===== src/rtl/pie_preamble_encoder_pkg.sv =====
// Shared types and helpers for the Gen2 PIE preamble/frame-sync encoder.
// Symbol lengths are in output samples; RTCAL is derived from TARI and DATA1.
package pie_preamble_encoder_pkg;

  typedef enum logic [2:0] {
    ST_IDLE,
    ST_DELIM,
    ST_DATA0,
    ST_RTCAL,
    ST_TRCAL,
    ST_BITS
  } state_e;

  function automatic int rtcal_len(input int tari, input int data1);
    return tari + data1;
  endfunction

  // Length of the segment currently being emitted; bit_val only matters in ST_BITS.
  function automatic int sym_len(input state_e st, input logic bit_val, input int tari,
                                 input int data1, input int delim, input int trcal);
    int len;
    len = tari;
    case (st)
      ST_DELIM: len = delim;
      ST_DATA0: len = tari;
      ST_RTCAL: len = rtcal_len(tari, data1);
      ST_TRCAL: len = trcal;
      ST_BITS:  len = bit_val ? data1 : tari;
      default:  len = tari;
    endcase
    return len;
  endfunction

endpackage


===== src/rtl/pie_preamble_encoder_if.sv =====
// Request, bit-stream and envelope signals of the PIE encoder.
// The master side issues frames and bits; the slave side is the encoder.
interface pie_preamble_encoder_if #(
  parameter int LEN_WIDTH = 8
) ();
  logic                 start;
  logic                 preamble;
  logic [LEN_WIDTH-1:0] cmd_len;
  logic                 in_dat;
  logic                 in_vld;
  logic                 in_rdy;
  logic                 out_dat;
  logic                 out_vld;
  logic                 busy;
  logic                 done;
  logic                 underrun;

  modport master (
    output start, preamble, cmd_len, in_dat, in_vld,
    input  in_rdy, out_dat, out_vld, busy, done, underrun
  );

  modport slave (
    input  start, preamble, cmd_len, in_dat, in_vld,
    output in_rdy, out_dat, out_vld, busy, done, underrun
  );
endinterface


===== src/rtl/pie_preamble_encoder_sample_tick_gen.sv =====
// Free-running clock divider: tick_o is high on the terminal count, once every
// CLKS_PER_SAMPLE cycles (every cycle when CLKS_PER_SAMPLE is 1).
module pie_preamble_encoder_sample_tick_gen #(
  parameter int CLKS_PER_SAMPLE = 4
) (
  input  logic clk,
  input  logic rst,
  output logic tick_o
);
  localparam int DW = (CLKS_PER_SAMPLE > 1) ? $clog2(CLKS_PER_SAMPLE) : 1;

  logic [DW-1:0] div_q, div_d;

  always_comb begin
    tick_o = (div_q == DW'(CLKS_PER_SAMPLE - 1));
    div_d  = tick_o ? '0 : div_q + DW'(1);
  end

  // NOTE: sequential state is written with <= only, so every flop samples pre-edge values.
  always_ff @(posedge clk or posedge rst) begin
    if (rst) div_q <= '0;
    else     div_q <= div_d;
  end
endmodule


===== src/rtl/pie_preamble_encoder.sv =====
// Gen2 reader transmit framer: delimiter, data-0, RTcal, optional TRcal, then one
// PIE symbol per command bit, as a registered 1-bit carrier envelope.
module pie_preamble_encoder
  import pie_preamble_encoder_pkg::*;
#(
  parameter int CLKS_PER_SAMPLE = 4,
  parameter int TARI            = 8,
  parameter int DATA1           = 14,
  parameter int PW              = 4,
  parameter int DELIM           = 4,
  parameter int TRCAL           = 48,
  parameter int LEN_WIDTH       = 8
) (
  input  logic clk,
  input  logic rst,
  pie_preamble_encoder_if.slave bus
);
  localparam int CW = $clog2(TRCAL + 1);

  state_e               state_q, state_d;
  logic [CW-1:0]        cnt_q, cnt_d;
  logic                 pre_q, pre_d;
  logic [LEN_WIDTH-1:0] len_q, len_d;
  logic [LEN_WIDTH-1:0] fetched_q, fetched_d;
  logic                 buf_vld_q, buf_vld_d;
  logic                 buf_dat_q, buf_dat_d;
  logic                 cur_bit_q, cur_bit_d;
  logic                 out_dat_q, out_dat_d;
  logic                 out_vld_q, out_vld_d;
  logic                 busy_q, busy_d;
  logic                 done_q, done_d;
  logic                 underrun_q, underrun_d;

  logic                 tick;
  logic                 in_rdy_c;
  logic                 sym_bit_c;
  logic [CW-1:0]        len_c;
  logic                 last_c;
  logic                 more_c;
  logic                 sample_c;

  pie_preamble_encoder_sample_tick_gen #(
    .CLKS_PER_SAMPLE(CLKS_PER_SAMPLE)
  ) u_tick (
    .clk   (clk),
    .rst   (rst),
    .tick_o(tick)
  );

  always_comb begin
    // NOTE: every always_comb output gets a default first so no path can infer a latch.
    state_d    = state_q;
    cnt_d      = cnt_q;
    pre_d      = pre_q;
    len_d      = len_q;
    fetched_d  = fetched_q;
    buf_vld_d  = buf_vld_q;
    buf_dat_d  = buf_dat_q;
    cur_bit_d  = cur_bit_q;
    out_dat_d  = out_dat_q;
    out_vld_d  = tick;
    busy_d     = (state_q != ST_IDLE);
    done_d     = 1'b0;
    underrun_d = 1'b0;

    in_rdy_c  = !buf_vld_q && (fetched_q < len_q) && (state_q != ST_IDLE);
    // The bit under way is still in the buffer on the first sample of its symbol.
    sym_bit_c = (cnt_q == '0) ? buf_dat_q : cur_bit_q;
    len_c     = CW'(sym_len(state_q, sym_bit_c, TARI, DATA1, DELIM, TRCAL));
    last_c    = (cnt_q == len_c - CW'(1));
    more_c    = (fetched_q < len_q) || buf_vld_q;

    case (state_q)
      ST_IDLE:  sample_c = 1'b1;
      ST_DELIM: sample_c = 1'b0;
      default:  sample_c = (cnt_q < len_c - CW'(PW));
    endcase

    if (in_rdy_c && bus.in_vld) begin
      buf_vld_d = 1'b1;
      buf_dat_d = bus.in_dat;
      fetched_d = fetched_q + LEN_WIDTH'(1);
    end

    if (state_q == ST_IDLE) begin
      if (bus.start && !busy_q) begin
        state_d   = ST_DELIM;
        cnt_d     = '0;
        pre_d     = bus.preamble;
        len_d     = bus.cmd_len;
        fetched_d = '0;
        buf_vld_d = 1'b0;
        busy_d    = 1'b1;
      end
      if (tick) out_dat_d = 1'b1;
    end else if (tick) begin
      out_dat_d = sample_c;
      if (state_q == ST_BITS && cnt_q == '0) begin
        cur_bit_d = buf_dat_q;
        buf_vld_d = 1'b0;
      end
      if (!last_c) begin
        cnt_d = cnt_q + CW'(1);
      end else begin
        cnt_d = '0;
        case (state_q)
          ST_DELIM: state_d = ST_DATA0;
          ST_DATA0: state_d = ST_RTCAL;
          default: begin
            if (state_q == ST_RTCAL && pre_q) begin
              state_d = ST_TRCAL;
            end else if (!more_c) begin
              state_d   = ST_IDLE;
              done_d    = 1'b1;
              buf_vld_d = 1'b0;
            end else if (!buf_vld_q) begin
              state_d    = ST_IDLE;
              underrun_d = 1'b1;
              buf_vld_d  = 1'b0;
            end else begin
              state_d = ST_BITS;
            end
          end
        endcase
      end
    end
  end

  always_ff @(posedge clk or posedge rst) begin
    if (rst) begin
      state_q    <= ST_IDLE;
      cnt_q      <= '0;
      pre_q      <= 1'b0;
      len_q      <= '0;
      fetched_q  <= '0;
      buf_vld_q  <= 1'b0;
      buf_dat_q  <= 1'b0;
      cur_bit_q  <= 1'b0;
      out_dat_q  <= 1'b1;
      out_vld_q  <= 1'b0;
      busy_q     <= 1'b0;
      done_q     <= 1'b0;
      underrun_q <= 1'b0;
    end else begin
      state_q    <= state_d;
      cnt_q      <= cnt_d;
      pre_q      <= pre_d;
      len_q      <= len_d;
      fetched_q  <= fetched_d;
      buf_vld_q  <= buf_vld_d;
      buf_dat_q  <= buf_dat_d;
      cur_bit_q  <= cur_bit_d;
      out_dat_q  <= out_dat_d;
      out_vld_q  <= out_vld_d;
      busy_q     <= busy_d;
      done_q     <= done_d;
      underrun_q <= underrun_d;
    end
  end

  assign bus.in_rdy   = in_rdy_c;
  assign bus.out_dat  = out_dat_q;
  assign bus.out_vld  = out_vld_q;
  assign bus.busy     = busy_q;
  assign bus.done     = done_q;
  assign bus.underrun = underrun_q;
endmodule


===== src/flat_wrapper.sv =====
// flat-port wrapper written by rule: the top's interface ports become plain ports
module pie_preamble_encoder_flat import pie_preamble_encoder_pkg::*;
#(
  parameter int CLKS_PER_SAMPLE = 4,
  parameter int TARI            = 8,
  parameter int DATA1           = 14,
  parameter int PW              = 4,
  parameter int DELIM           = 4,
  parameter int TRCAL           = 48,
  parameter int LEN_WIDTH       = 8
)
  (clk, rst, bus_start, bus_preamble, bus_cmd_len, bus_in_dat, bus_in_vld, bus_in_rdy, bus_out_dat, bus_out_vld, bus_busy, bus_done, bus_underrun);
  pie_preamble_encoder_if #(.LEN_WIDTH(LEN_WIDTH)) bus_i ();
  input  logic clk;
  input  logic rst;
  input wire logic [$bits(bus_i.start)-1:0] bus_start;
  input wire logic [$bits(bus_i.preamble)-1:0] bus_preamble;
  input wire logic [$bits(bus_i.cmd_len)-1:0] bus_cmd_len;
  input wire logic [$bits(bus_i.in_dat)-1:0] bus_in_dat;
  input wire logic [$bits(bus_i.in_vld)-1:0] bus_in_vld;
  output wire logic [$bits(bus_i.in_rdy)-1:0] bus_in_rdy;
  output wire logic [$bits(bus_i.out_dat)-1:0] bus_out_dat;
  output wire logic [$bits(bus_i.out_vld)-1:0] bus_out_vld;
  output wire logic [$bits(bus_i.busy)-1:0] bus_busy;
  output wire logic [$bits(bus_i.done)-1:0] bus_done;
  output wire logic [$bits(bus_i.underrun)-1:0] bus_underrun;
  assign bus_i.start = bus_start;
  assign bus_i.preamble = bus_preamble;
  assign bus_i.cmd_len = bus_cmd_len;
  assign bus_i.in_dat = bus_in_dat;
  assign bus_i.in_vld = bus_in_vld;
  assign bus_in_rdy = bus_i.in_rdy;
  assign bus_out_dat = bus_i.out_dat;
  assign bus_out_vld = bus_i.out_vld;
  assign bus_busy = bus_i.busy;
  assign bus_done = bus_i.done;
  assign bus_underrun = bus_i.underrun;
  pie_preamble_encoder #(.CLKS_PER_SAMPLE(CLKS_PER_SAMPLE), .TARI(TARI), .DATA1(DATA1), .PW(PW), .DELIM(DELIM), .TRCAL(TRCAL), .LEN_WIDTH(LEN_WIDTH)) u_core (.clk(clk), .rst(rst), .bus(bus_i));
endmodule

===== config.mk =====
export PLATFORM = ihp-sg13g2
export DESIGN_NAME = pie_preamble_encoder_flat
export DESIGN_NICKNAME = d
export VERILOG_FILES = /design/src/rtl/pie_preamble_encoder_pkg.sv /design/src/rtl/pie_preamble_encoder_if.sv /design/src/rtl/pie_preamble_encoder_sample_tick_gen.sv /design/src/rtl/pie_preamble_encoder.sv /design/src/flat_wrapper.sv
export SDC_FILE = /design/constraint.sdc
export NUM_CORES = 1
export LEC_CHECK = 0
export BUFFER_PORTS_ARGS = -buffer_cell sg13g2_buf_4
export CAP_MARGIN = 20
export CORE_MARGIN = 20
export CORE_UTILIZATION = 53
export DETAILED_ROUTE_END_ITERATION = 7
export PLACE_DENSITY = 0.77
export SLEW_MARGIN = 0
export SYNTH_ARGS = -nofsm -noshare
export SYNTH_HDL_FRONTEND = slang
export SYNTH_SLANG_ARGS = --single-unit

===== constraint.sdc =====
create_clock -name clk -period 1.5 [get_ports clk]
set_input_delay 0.075 -clock clk [delete_from_list [all_inputs] [get_ports clk]]
set_output_delay 0.075 -clock clk [all_outputs]
set_load 0.03 [all_outputs]

-- Word-level counts from Yosys, hierarchy flattened
Cells that the tools add are included.
- $add $sub $neg: 5
- $lt $le $gt $ge: 2
- equal/unequal tests: 8
- multiplexer cells: 48
- bitwise gates (word level): 1
- reductions and logical operators: 19
- operators by type and width (cell ; count):
    1-bit 2-to-1 mux ; 30
    3-bit 2-to-1 mux ; 8
    6-bit 2-to-1 mux ; 4
    8-bit 2-to-1 mux ; 3
    6-bit case mux with 4 select lines ; 1
    8-bit by 1-bit adder with 8-bit output, second input constant ; 1
    8-bit less-than comparator ; 1
    6-bit by 1-bit adder with 6-bit output, second input constant ; 1
    3-bit by 2-bit == test with 1-bit output, second input constant ; 2
    3-bit == test, second input constant ; 2
    6-bit == test ; 1
    1-bit logical AND ; 6
    6-bit zero test ; 1
    6-bit less-than comparator ; 1
    3-bit case mux with 2 select lines ; 1
    3-bit AND reduction ; 2
    6-bit by 1-bit subtractor with 6-bit output, second input constant ; 1
    6-bit by 3-bit subtractor with 6-bit output, second input constant ; 1
    2-bit AND reduction ; 2
    2-bit nonzero test ; 2
    3-bit by 1-bit == test with 1-bit output, second input constant ; 1
    3-bit zero test ; 1
    3-bit nonzero test ; 1
    2-bit by 1-bit adder with 2-bit output, second input constant ; 1
    7 further kinds ; 8
- flip-flop bits (word level): 36
- bits of input ports: 14
- output and inout bits: 6

-- Depth between registers and ports, before layout
Gate-level depths: netlist of the first run.
- word-level depth: 13
- gate-level depth with buffers: 9
- depth with buffers taken out: 7

-- By module
From an unflattened synthesis of the first run, not the netlist that was laid out.
- cell total of the unflattened synthesis: 236
- area, all modules: 3732.0 um^2
- modules (own cells, without submodules) (module ; instances ; cells each ; area each (um^2)):
    pie_preamble_encoder ; 1 ; 230 ; 3599.6
    pie_preamble_encoder_sample_tick_gen ; 1 ; 6 ; 132.5

-- Worst setup path before layout of the first run
OpenSTA, ideal clock, no wires.
- kind: register to register
- from: reg u_core.cnt_q[1]
- to: reg u_core.state_q[0]
- arrival: 1.368 ns
- required time: 1.361 ns
- slack: -0.007 ns
- stages on the path, launching flop included: 9
- path buffers: 1
- period minus slack after synthesis: 1.507 ns
- cells stage by stage: dfrbpq_1 > buf_16 > nor4_2 > a21oi_1 > o21ai_1 > mux2_1 > nor4_2 > a21oi_2 > a221oi_1
- word-level cells in the longest chain between the ends: 8
- RTL lines (what ; RTL line ; text):
    start: declaration ; pie_preamble_encoder.sv:21 ; logic [CW-1:0] cnt_q, cnt_d;
    start signal: assignment ; pie_preamble_encoder.sv:146 ; cnt_q <= cnt_d;
    6-bit zero test ; pie_preamble_encoder.sv:68 ; sym_bit_c = (cnt_q == '0) ? buf_dat_q : cur_bit_q;
    1-bit 2-to-1 mux ; pie_preamble_encoder.sv:68 ;
    3-bit 2-to-1 mux ; pie_preamble_encoder_pkg.sv:28 ; ST_BITS: len = bit_val ? data1 : tari;
    6-bit case mux with 4 select lines ; pie_preamble_encoder_pkg.sv:23 ; case (st)
    6-bit by 1-bit subtractor with 6-bit output ; pie_preamble_encoder.sv:70 ; last_c = (cnt_q == len_c - CW'(1));
    6-bit == test * ; pie_preamble_encoder.sv:70 ;
    2-bit nonzero test (no source line) * ; -- ;
    3-bit AND reduction (no source line) * ; -- ;
    end signal: assignment ; pie_preamble_encoder.sv:145 ; state_q <= state_d;
    end: declaration ; pie_preamble_encoder.sv:20 ; state_e state_q, state_d;
Every way passes the cells marked *; elsewhere a longest branch is shown, timed or not.
A chain may end at the register's enable or synchronous reset.

-- Worst setup path in the final report of the first run
- from: reg u_core.fetched_q[6]
- to: out bus_in_rdy
- word-level cells in the longest chain between the ends: 3
- RTL lines (what ; RTL line ; text):
    start: declaration ; pie_preamble_encoder.sv:24 ; logic [LEN_WIDTH-1:0] fetched_q, fetched_d;
    start signal: assignment ; pie_preamble_encoder.sv:149 ; fetched_q <= fetched_d;
    8-bit less-than comparator ; pie_preamble_encoder.sv:66 ; in_rdy_c = !buf_vld_q && (fetched_q < len_q) && (state_q != ST_IDLE);
    1-bit logical AND (2 in series) ; pie_preamble_encoder.sv:66 ;
    end: declaration ; flat_wrapper.sv:21 ; output wire logic [$bits(bus_i.in_rdy)-1:0] bus_in_rdy;
No other way between the ends.

==> results of run 1 <==
## metrics by stage
step / util (%) / std cells
floorplan: - / 240
global placement: 63.10 / 288
detailed placement: 63.10 / 288
CTS: 67.51 / 313
global route: 68.91 / 313
finish: 68.91 / 313
## state kept, by name, indices dropped and copies added, names as in the netlist
register / cells
u_core.pre_q: 1
u_core.cnt_q: 6
u_core.u_tick.div_q: 2
u_core.cur_bit_q: 1
u_core.bus.busy: 1
u_core.buf_dat_q: 1
u_core.bus.out_dat: 1
u_core.buf_vld_q: 1
u_core.bus.underrun: 1
u_core.state_q: 3
u_core.len_q: 8
u_core.bus.out_vld: 1
u_core.fetched_q: 8
u_core.bus.done: 1
## where the power goes
group / switching (uW) / internal, uW
combinational: 726 / 652
sequential: 166 / 1710
clock: 227 / 228
total: 1120 / 2590
## path summary, 6_finish.rpt
| path | startpoint | end | slack (ns) | cells after the start |
|---|---|---|---|---|
| max reg2reg | u_core.fetched_q[6] | u_core.fetched_q[1] | -0.07 | 11 |
| max in group asynchronous | rst | u_core.len_q[7] | 0.91 | 4 |
| max | u_core.fetched_q[6] | bus_in_rdy | -0.09 | 8 |
| min reg2reg | u_core.u_tick.div_q[0] | u_core.u_tick.div_q[0] | 0.27 | 1 |
| min in group asynchronous | rst | u_core.state_q[0] | 0.17 | 2 |
| min | bus_cmd_len[4] | u_core.len_q[4] | 0.02 | 3 |
## cell usage in the layout, fill, tap and decap left out
cell,n
inv_1,21
xnor2_1,2
a21oi_2,6
nor2_1,19
a221oi_1,8
a21oi_1,11
o21ai_1,28
nand3_1,8
a21o_2,1
and3_1,2
dfrbpq_1,33
a22oi_1,2
nor4_1,2
dfrbpq_2,3
nor3_1,6
buf_8,3
nor2_2,1
nand4_1,2
a21o_1,1
or3_1,8
inv_2,1
buf_4,27
dlygate4sd3_1,2
or2_1,4
nor2b_1,6
xor2_1,4
nand3b_1,2
nand2b_1,8
and2_1,5
buf_1,39
mux2_1,10
buf_2,7
nor3_2,3
nor4_2,3
nor2b_2,3
nand2_1,19
and4_1,3
## tightest hold or removal path: cells and delay by family
kind / cells / cell delay [ns]
AOI/OAI and AO/OA: 1 / 0.04
buffers and inverters: 1 / 0.06
and+or+nand+nor: 1 / 0.03
## layer usage
| metal | global-route usage (%) | share of wire (%) | vias up |
|---|---|---|---|
| Metal5 | 0 | 0.028 | - |
| Metal4 | 0.4214 | 5.1 | 2 |
| Metal3 | 10.54 | 46 | 70 |
| Metal2 | 15.95 | 49 | 842 |
| Metal1 | - | - | 1015 |
## cells by family after synthesis
group	Yosys count	synth area share [%]
AND/OR/NAND/NOR	104	25.44
AO/OA/AOI/OAI	57	15.23
buffers and inverters	27	5.871
XOR/XNOR	6	2.291
multiplexers	10	4.773
flip-flops	36	46.40
## what timing repair did
action                     in CTS  in global routing
gates resized for setup         9                 18
hold buffers                    2                  0
hold endpoints to repair        2                  0
setup buffers                  10                  3
setup endpoints to repair      10                 18
pin swaps                       6                 24
## area by class of cell
type | instances | area [sq um] | area share [%]
sequential | 36 | 1769 | 38.28
clock buffer | 9 | 130.6 | 2.827
inverter | 18 | 99.79 | 2.159
timing repair buffer | 69 | 711.2 | 15.39
multi-input combinational | 177 | 1889 | 40.87
clock inverter | 4 | 21.77 | 0.4711
==> run metrics, run 1 <==
Clock Latency Late Sink=0.23 ns; worst hold margin=0.01828 ns; most frequent cell on the critical path=a221oi_1; failing checks=setup timing; total die area=15550 sq um; DR WL Metal3=3.280 mm; worst hold path class=primary input to flop; Worst-Margin Slew=0.2961 ns; critical path startpoint category=flop; min Tclk post-route=1.586 ns; Slew headroom=88.19%; via count=1929; crit-path max cell delay=0.22 ns; Setup TNS Final=-0.3209 ns; # setup viols final=8; slowest cell on the critical path=nor4_2; Synth top area share=46.40%; cell area after layout=4621 sq um; status=finished with violations; Post-Syn Area per Cell=15.84 sq um; first-pass GRT wire length=11.38 mm; port bufs=19; CTS root buffer=buf_4; Initial Utilization=56.68%; CP cell instances=nor2b_2 -> nor4_2 -> nor2_2 -> a221oi_1 -> a221oi_1 -> buf_2 -> nor3_2 -> buf_8; antenna cells=0; FP Rows=21; Sink Count=36; Placement Setup Slack=-0.07632 ns; area of placed instances=4231 sq um; synth-to-layout area growth=21.58%; crit path capture type=output pin; Core Region=6706 sq um; VDD IR max=8.120 mV; Worst Path Buf+Inv=2; CTS Buf Count=9; most common cell in the synthesized netlist=dfrbpq_1; Routability Congestion=0.4942; Layout Skew=0.01017 ns; cell taking the most area after synthesis=dfrbpq_1; n_taps=0; Data required, critical path=1.42 ns; Mapped Cells=240; final WL=7.098 mm; Synth cell types=31; synth top area cells=dfrbpq_1, o21ai_1, mux2_1; Starting DRT DRC Count=78; initial antenna violation count=0; CP arrival=1.51 ns; wire per inst=22.68 um; fraction of layout cells with a size suffix above 1=18.53%; die width=124.7 um; pwr dens=802.2 nW/um^2; RSZ-0062 raised after global routing=true; fraction of the yosys area taken by sequential cells=46.40%; Tot Pwr=3707 uW; Max Slew Vio Count=0; pin count of the biggest net entering global routing=9; final hold violation count=0; crit path kind=flop to output pin; period utilization=105.8%; synth cell count leaders=dfrbpq_1, o21ai_1, nor2_1, nand2_1, inv_1; GRT Total Usage=6.550%; TritonRoute pass-1 iters=4; CP delay by family, top=simple AND/OR/NAND/NOR gates; Leak=0.1579 uW; remaining global-route overflow=0; Clock transition at path regs=0.04 ns; Synth Register Bits=36; H-tree levels=3; top_reg_cell synth=dfrbpq_1; Die H=124.7 um; post-route ant nets=0; Max clock buf depth=2; Synth Warn #=1; nets@finish=325; wl on Metal2=3.454 mm; DP Wirelength=5.096 mm; synthesized net count=254; Post-route DRC=0; TritonCTS clock tree=done; fill count=327; vias in the first global route=1917; vias per cell=6.163; maximum clock frequency=0.6304 GHz; Max-Cap Viols=0; WL Metal4=359 um; Cell Area, Synth=3801 sq um; CP Max Fanout=3; Final WS setup=-0.08637 ns; pins over their fanout limit=0; # IOs=20
Note: power is estimated with default switching activity, not from simulation.
==> run 2, diff against run 1 <==
--- a/config.mk
+++ b/config.mk
@@ -5,12 +5,14 @@
 export SDC_FILE = /design/constraint.sdc
 export NUM_CORES = 1
 export LEC_CHECK = 0
+export ABC_AREA = 1
 export BUFFER_PORTS_ARGS = -buffer_cell sg13g2_buf_4
 export CAP_MARGIN = 20
 export CORE_MARGIN = 20
-export CORE_UTILIZATION = 53
+export CORE_UTILIZATION = 52
 export DETAILED_ROUTE_END_ITERATION = 7
 export PLACE_DENSITY = 0.77
+export SKIP_CTS_REPAIR_TIMING = 1
 export SLEW_MARGIN = 0
 export SYNTH_ARGS = -nofsm -noshare
 export SYNTH_HDL_FRONTEND = slang
==> run metrics, run 2 <==
# IOs=20 (unchanged); FP Rows=20 (was 21); first-pass GRT wire length=8.640 mm (was 11.38 mm); synth-to-layout area growth=24.49% (was 21.58%); vias per cell=5.258 (was 6.163); TritonCTS clock tree=done (unchanged); WL Metal4=76 um (was 359 um); Max-Cap Viols=0 (unchanged); Clock Latency Late Sink=0.22 ns (was 0.23 ns); antenna cells=0 (unchanged); DR WL Metal3=2.517 mm (was 3.280 mm); pin count of the biggest net entering global routing=9 (unchanged); CTS Buf Count=9 (unchanged); initial antenna violation count=0 (unchanged); vias in the first global route=1561 (was 1917); period utilization=100.0% (was 105.8%); worst r2r dst=u_core.state_q[2] (was u_core.fetched_q[1]); RSZ-0062 raised after global routing=true (unchanged); pins over their fanout limit=0 (unchanged); Mapped Cells=231 (was 240); R2R setup slack=-0.0007 ns (was -0.07 ns); Post-Syn Area per Cell=14.59 sq um (was 15.84 sq um); cell area after layout=4197 sq um (was 4621 sq um); Worst-Margin Slew=0.2362 ns (was 0.2961 ns); Routability Congestion=0.4866 (was 0.4942); WHS Path Cells=3 (unchanged); Tot Pwr=2534 uW (was 3707 uW); synth cell count leaders=inv_1, dfrbpq_1, nand2_1, nor2_1, o21ai_1 (was dfrbpq_1, o21ai_1, nor2_1, nand2_1, inv_1); cell taking the most area after synthesis=dfrbpq_1 (unchanged); most common cell after layout, fill and taps aside=inv_1 (was buf_1); Sink Count=36 (unchanged); nets@finish=314 (was 325); # setup viols final=1 (was 8); crit-path max cell delay=0.20 ns (was 0.22 ns); final WL=5.565 mm (was 7.098 mm); hold_sp=bus_cmd_len[1] (was bus_cmd_len[4]); Cell Area, Synth=3371 sq um (was 3801 sq um); Data required, critical path=1.59 ns (was 1.42 ns); port bufs=19 (unchanged); Worst Path Buf+Inv=3 (was 2); DP Wirelength=4.260 mm (was 5.096 mm); worst hold path class=primary input to flop (unchanged); via count=1588 (was 1929); biggest regs=u_core.fetched_q (8), u_core.len_q (8), u_core.cnt_q (6) (unchanged); CP arrival=1.59 ns (was 1.51 ns); die width=120.5 um (was 124.7 um); CP delay by family, top=simple AND/OR/NAND/NOR gates (unchanged); total die area=14520 sq um (was 15550 sq um); synth top area cells=dfrbpq_1, nand2_1, nor2_1 (was dfrbpq_1, o21ai_1, mux2_1); Starting DRT DRC Count=37 (was 78); TritonRoute pass-1 iters=4 (unchanged); wire per inst=18.43 um (was 22.68 um); area of placed instances=3756 sq um (was 4231 sq um); Clock transition at path regs=0.04 ns (about the same); Post-route DRC=0 (unchanged); most frequent cells in the layout=inv_1, buf_1, nand2_1 (was buf_1, dfrbpq_1, o21ai_1); CTS root buffer=buf_4 (unchanged); failing checks=setup timing (unchanged); GRT Total Usage=5.443% (was 6.550%); min Tclk post-route=1.501 ns (was 1.586 ns); top_reg_cell synth=dfrbpq_1 (unchanged); worst r2r src=u_core.cnt_q[2] (was u_core.fetched_q[6]); Max clock buf depth=2 (unchanged); H-tree levels=3 (unchanged); Initial Utilization=55.63% (was 56.68%); Setup TNS Final=-0.0006694 ns (was -0.3209 ns); crit path kind=flop to flop (was flop to output pin); maximum clock frequency=0.6664 GHz (was 0.6304 GHz); R2R depth=14 (was 11); VDD IR max=3.780 mV (was 8.120 mV); fraction of layout cells with a size suffix above 1=23.18% (was 18.53%); wl on Metal2=2.970 mm (was 3.454 mm); post-route ant nets=0 (unchanged); CP cell instances=inv_1 -> nand3_1 -> nor2_2 -> or2_1 -> nand3_1 -> buf_4 -> nand2_2 -> nor2_2 -> nor2_1 -> nand3b_1 -> nand2_1 -> nand2_2 -> buf_1 -> o21ai_1 (was nor2b_2 -> nor4_2 -> nor2_2 -> a221oi_1 -> a221oi_1 -> buf_2 -> nor3_2 -> buf_8); Layout Utilization=69.25% (was 68.91%); Synth top area share=52.32% (was 46.40%); Synth Warn #=1 (unchanged); remaining global-route overflow=0 (unchanged); Core Region=6060 sq um (was 6706 sq um); Hold EP=u_core.len_q[1] (was u_core.len_q[4]); final hold violation count=0 (unchanged); Slew headroom=90.58% (was 88.19%); crit path capture type=flop (was output pin); Final WS setup=-0.0006694 ns (was -0.08637 ns); most common cell in the synthesized netlist=inv_1 (was dfrbpq_1); slowest cell on the critical path=dfrbpq_2 (was nor4_2); Leak=0.1406 uW (was 0.1579 uW); fraction of the yosys area taken by sequential cells=52.32% (was 46.40%); critical path startpoint category=flop (unchanged); synthesized net count=245 (was 254); CP Max Fanout=7 (was 3); Layout Skew=0.003559 ns (was 0.01017 ns); Synth Register Bits=36 (unchanged); Die H=120.5 um (was 124.7 um); Synth cell types=24 (was 31); n_taps=0 (unchanged); status=finished with violations (unchanged); Max Slew Vio Count=0 (unchanged); pwr dens=603.8 nW/um^2 (was 802.2 nW/um^2)
[run 2: changes by cell type in the layout (fill, tap and decap cells not counted), moves of 9 or more]
cell	previous run	this run
inv_1	21	41
nor2_2	1	11
nand2_2	0	9
nand2_1	19	30
o21ai_1	28	19
[run 2: kinds of logic after synthesis]
family          count (synthesis)  share of synthesized area (%)
flops                          36                          52.32
compound gates                 30                          8.232
buf+inv                        46                          7.804
simple gates                  110                          27.45
mux                             3                          1.615
xor+xnor                        6                          2.584
[run 2: layer usage]
metal | part of all wire [%] | GRT usage [%] | up-vias
Metal5 | 0 | 0 | -
Metal4 | 1.4 | 0 | 0
Metal3 | 45 | 8.865 | 25
Metal2 | 53 | 13.47 | 668
Metal1 | - | - | 895
[run 2: worst max-delay path by stage]
stage | to | startpoint | depth (start not counted) | slack (ns)
after floorplan | u_core.fetched_q[7] | u_core.len_q[3] | 14 | 0.14
after global placement | u_core.state_q[0] | u_core.cnt_q[4] | 14 | 0.04
after detailed placement | u_core.state_q[2] | u_core.cnt_q[3] | 14 | -0.02
after CTS | u_core.state_q[2] | u_core.cnt_q[3] | 14 | -0.03
after global routing | u_core.state_q[2] | u_core.cnt_q[2] | 14 | -0.17
final | u_core.state_q[2] | u_core.cnt_q[2] | 14 | -0.0007
[run 2: area by class of cell]
| class | instances | area [sq um] |
|---|---|---|
| Clock buffer | 9 | 130.6 |
| Clock inverter | 4 | 21.77 |
| Fill cell | 301 | 1863 |
| Inverter | 44 | 255.8 |
| Multi-Input combinational cell | 149 | 1403 |
| Sequential cell | 36 | 1776 |
| Timing Repair Buffer | 60 | 609.6 |
[run 2: through the flow]
step	hold WS, ns	setup WS, ns	instances
final	0.01574	-0.0006694	302
after global routing	0.005360	-0.1670	302
after CTS	0.009395	-0.03071	278
after detailed placement	0.2415	-0.02049	265
after global placement	0.2383	0.04124	265
after floorplan	0.1744	0.1385	231
[run 2: report_power, final]
part	internal, uW	total [uW]	switching (uW)
clock network	227	441	213
logic	227	499	272
registers	1510	1590	82.2
[run 2: tightest hold or removal path: stages]
cell,delay (ns)
buf_4,0.06
nand2_1,0.03
o21ai_1,0.04
==> run 3, diff against run 2 <==
--- a/config.mk
+++ b/config.mk
@@ -16,4 +16,5 @@
 export SLEW_MARGIN = 0
 export SYNTH_ARGS = -nofsm -noshare
 export SYNTH_HDL_FRONTEND = slang
+export SYNTH_HIERARCHICAL = 1
 export SYNTH_SLANG_ARGS = --single-unit
==> run metrics, run 3 <==
CP Max Fanout=3 (was 7); multi-input combinational cell area=1428 sq um (was 1403 sq um); DR WL Metal3=2.252 mm (was 2.517 mm); vias in the first global route=1582 (was 1561); Cell Area, Synth=3353 sq um (was 3371 sq um); TritonCTS clock tree=done (unchanged); post-route ant nets=0 (unchanged); pins over their fanout limit=0 (unchanged); synth top area cells=dfrbpq_1, nand2_1, nor2_1 (unchanged); worst hold path class=primary input to flop (unchanged); Worst-Margin Slew=0.2274 ns (was 0.2362 ns); RSZ-0062 raised after global routing=true (unchanged); via count=1670 (was 1588); non-filler cells, final=295 (was 302); Post-Syn Area per Cell=14.84 sq um (was 14.59 sq um); port bufs=19 (unchanged); wire per inst=20.16 um (was 18.43 um); Register Area=1774 sq um (was 1776 sq um); Final WS setup=-0.1121 ns (was -0.0006694 ns); Synth cell types=25 (was 24); cell taking the most area after synthesis=dfrbpq_1 (unchanged); # setup viols final=9 (was 1); fraction of layout cells with a size suffix above 1=25.42% (was 23.18%); VDD IR max=6.722 mV (was 3.780 mV); CTS root buffer=buf_4 (unchanged); most frequent cells in the layout=inv_1, buf_1, nand2_1, dfrbpq_1, buf_4 (was inv_1, buf_1, nand2_1); min Tclk post-route=1.612 ns (was 1.501 ns); Placement Setup Slack=-0.07416 ns (was -0.02049 ns); n_taps=0 (unchanged); remaining global-route overflow=0 (unchanged); # IOs=20 (unchanged); GRT Total Usage=5.739% (was 5.443%); die width=120.3 um (was 120.5 um); FP Rows=20 (unchanged); Worst Path Buf+Inv=2 (was 3); total die area=14470 sq um (was 14520 sq um); pin count of the biggest net entering global routing=9 (unchanged); Setup TNS Final=-0.5847 ns (was -0.0006694 ns); Routability Congestion=0.4723 (was 0.4866); H-tree levels=3 (unchanged); Die H=120.3 um (was 120.5 um); CP arrival=1.71 ns (was 1.59 ns); nets@finish=307 (was 314); fraction of the yosys area taken by sequential cells=52.60% (was 52.32%); crit-path max cell delay=0.19 ns (was 0.20 ns); biggest regs=u_core/fetched_q (8), u_core/len_q (8), u_core/cnt_q (6) (was u_core.fetched_q (8), u_core.len_q (8), u_core.cnt_q (6)); TritonRoute pass-1 iters=4 (unchanged); status=finished with violations (unchanged); Max clock buf depth=2 (unchanged); slowest cell on the critical path=dfrbpq_2 (unchanged); top_reg_cell synth=dfrbpq_1 (unchanged); Synth top area share=52.60% (was 52.32%); DP Wirelength=4.359 mm (was 4.260 mm); Synth Register Bits=36 (unchanged); fill count=307 (was 301); antenna cells=0 (unchanged); vias per cell=5.661 (was 5.258); synthesized net count=240 (was 245); most frequent cell on the critical path=nand2_2; first-pass GRT wire length=8.978 mm (was 8.640 mm); Max-Cap Viols=0 (unchanged); Data required, critical path=1.60 ns (was 1.59 ns); Layout Skew=0.006315 ns (was 0.003559 ns); Initial Utilization=55.66% (was 55.63%); crit path capture type=flop (unchanged); crit path kind=flop to flop (unchanged); synth cell count leaders=dfrbpq_1, inv_1, nand2_1, nor2_1, o21ai_1 (was inv_1, dfrbpq_1, nand2_1, nor2_1, o21ai_1); Sink Count=36 (unchanged); Slew headroom=90.93% (was 90.58%); WL Metal4=349 um (was 76 um); period utilization=107.5% (was 100.0%); Leak=0.1354 uW (was 0.1406 uW); pwr dens=819.2 nW/um^2 (was 603.8 nW/um^2); wl on Metal2=3.344 mm (was 2.970 mm); Starting DRT DRC Count=94 (was 37); critical path startpoint category=flop (unchanged); Clock Latency Late Sink=0.23 ns (was 0.22 ns); CP delay by family, top=simple AND/OR/NAND/NOR gates (unchanged); placed cell count=268 (was 265); maximum clock frequency=0.6203 GHz (was 0.6664 GHz); most common cell after layout, fill and taps aside=inv_1 (unchanged); final WL=5.946 mm (was 5.565 mm); CTS Buf Count=9 (unchanged); synth-to-layout area growth=25.38% (was 24.49%); Synth Warn #=5 (was 1); Max Slew Vio Count=0 (unchanged); CP cell instances=inv_4 -> nor2_2 -> nor2_2 -> nor2_2 -> nand2_2 -> nand2_2 -> nand2_2 -> nand2_2 -> nand2_2 -> nand2_2 -> nand3_1 -> nor3_2 -> nand3_1 -> buf_4 -> nor3_2 -> nand3_1 -> a21oi_1 (was inv_1 -> nand3_1 -> nor2_2 -> or2_1 -> nand3_1 -> buf_4 -> nand2_2 -> nor2_2 -> nor2_1 -> nand3b_1 -> nand2_1 -> nand2_2 -> buf_1 -> o21ai_1); Mapped Cells=226 (was 231); initial antenna violation count=0 (unchanged); final hold violation count=0 (unchanged); Core Region=6024 sq um (was 6060 sq um); Clock transition at path regs=0.04 ns (about the same); Post-route DRC=0 (unchanged); failing checks=setup timing (unchanged)
run 3: changes by cell type after synthesis, moves of 2 or more:
cell | previous run | this run
nor4_1 | 1 | 4
nor2_2 | 6 | 3
nor2_1 | 32 | 30
inv_1 | 41 | 36
and3_1 | 0 | 2
nand3_1 | 10 | 8
nor3_1 | 10 | 13
run 3: final timing paths:
kind                                   startpoint                      to  slack, ns  depth (start not counted)
min in group asynchronous                     rst  u_core/u_tick/div_q[0]       0.07                          2
max in group asynchronous                     rst         u_core/len_q[6]       0.89                          4
min reg2reg                u_core/u_tick/div_q[0]  u_core/u_tick/div_q[0]       0.27                          1
max                               u_core/len_q[3]     u_core/fetched_q[7]      -0.11                         17
min                                bus_cmd_len[0]         u_core/len_q[0]       0.01                          3
max reg2reg                       u_core/len_q[3]     u_core/fetched_q[7]      -0.11                         17
run 3: layer usage:
metal | track usage, % | part of all wire [%]
Metal5 | 0 | 0
Metal4 | 0 | 5.9
Metal3 | 7.735 | 38
Metal2 | 16.36 | 56
run 3: cells by family (layout without fill, tap and decap cells):
family                 count (synthesis)  after routing  synth area share (%)
AND/OR/NAND/NOR                      111            111                 28.41
flip-flops                            36             36                 52.60
buffers and inverters                 43            112                 7.792
multiplexers                           2              2                 1.082
AO/OA/AOI/OAI                         29             29                 7.952
XOR/XNOR                               5              5                 2.165
run 3: stage by stage:
step / util (%) / power [uW] / hold slack (ns) / cell area [sq um]
final: 69.79 / 3444 / 0.01346 / 4204
after global routing: 69.79 / 3640 / 0.003627 / 4204
after CTS: 65.54 / 3338 / 0.005543 / 3948
after detailed placement: 63.01 / 2882 / 0.2435 / 3796
after global placement: 63.01 / 2850 / 0.2394 / 3796
after floorplan: - / 2559 / 0.1744 / 3353
run 3: power by group:
part / internal, uW / total [uW] / switching [uW]
logic: 463 / 1080 / 617
registers: 1770 / 1920 / 151
clock network: 227 / 447 / 219
total: 2460 / 3440 / 988
run 3: final cells by class:
class / count / area share (%)
Inverter: 40 / 5.568
Timing Repair Buffer: 59 / 14.63
Multi-Input combinational cell: 147 / 33.97
Clock inverter: 4 / 0.5179
Clock buffer: 9 / 3.107
Sequential cell: 36 / 42.21
run 3: worst min-delay path, delay by kind of cell:
kind | cells | cell delay [ns]
buf+inv | 1 | 0.06
simple gates | 1 | 0.03
compound gates | 1 | 0.04
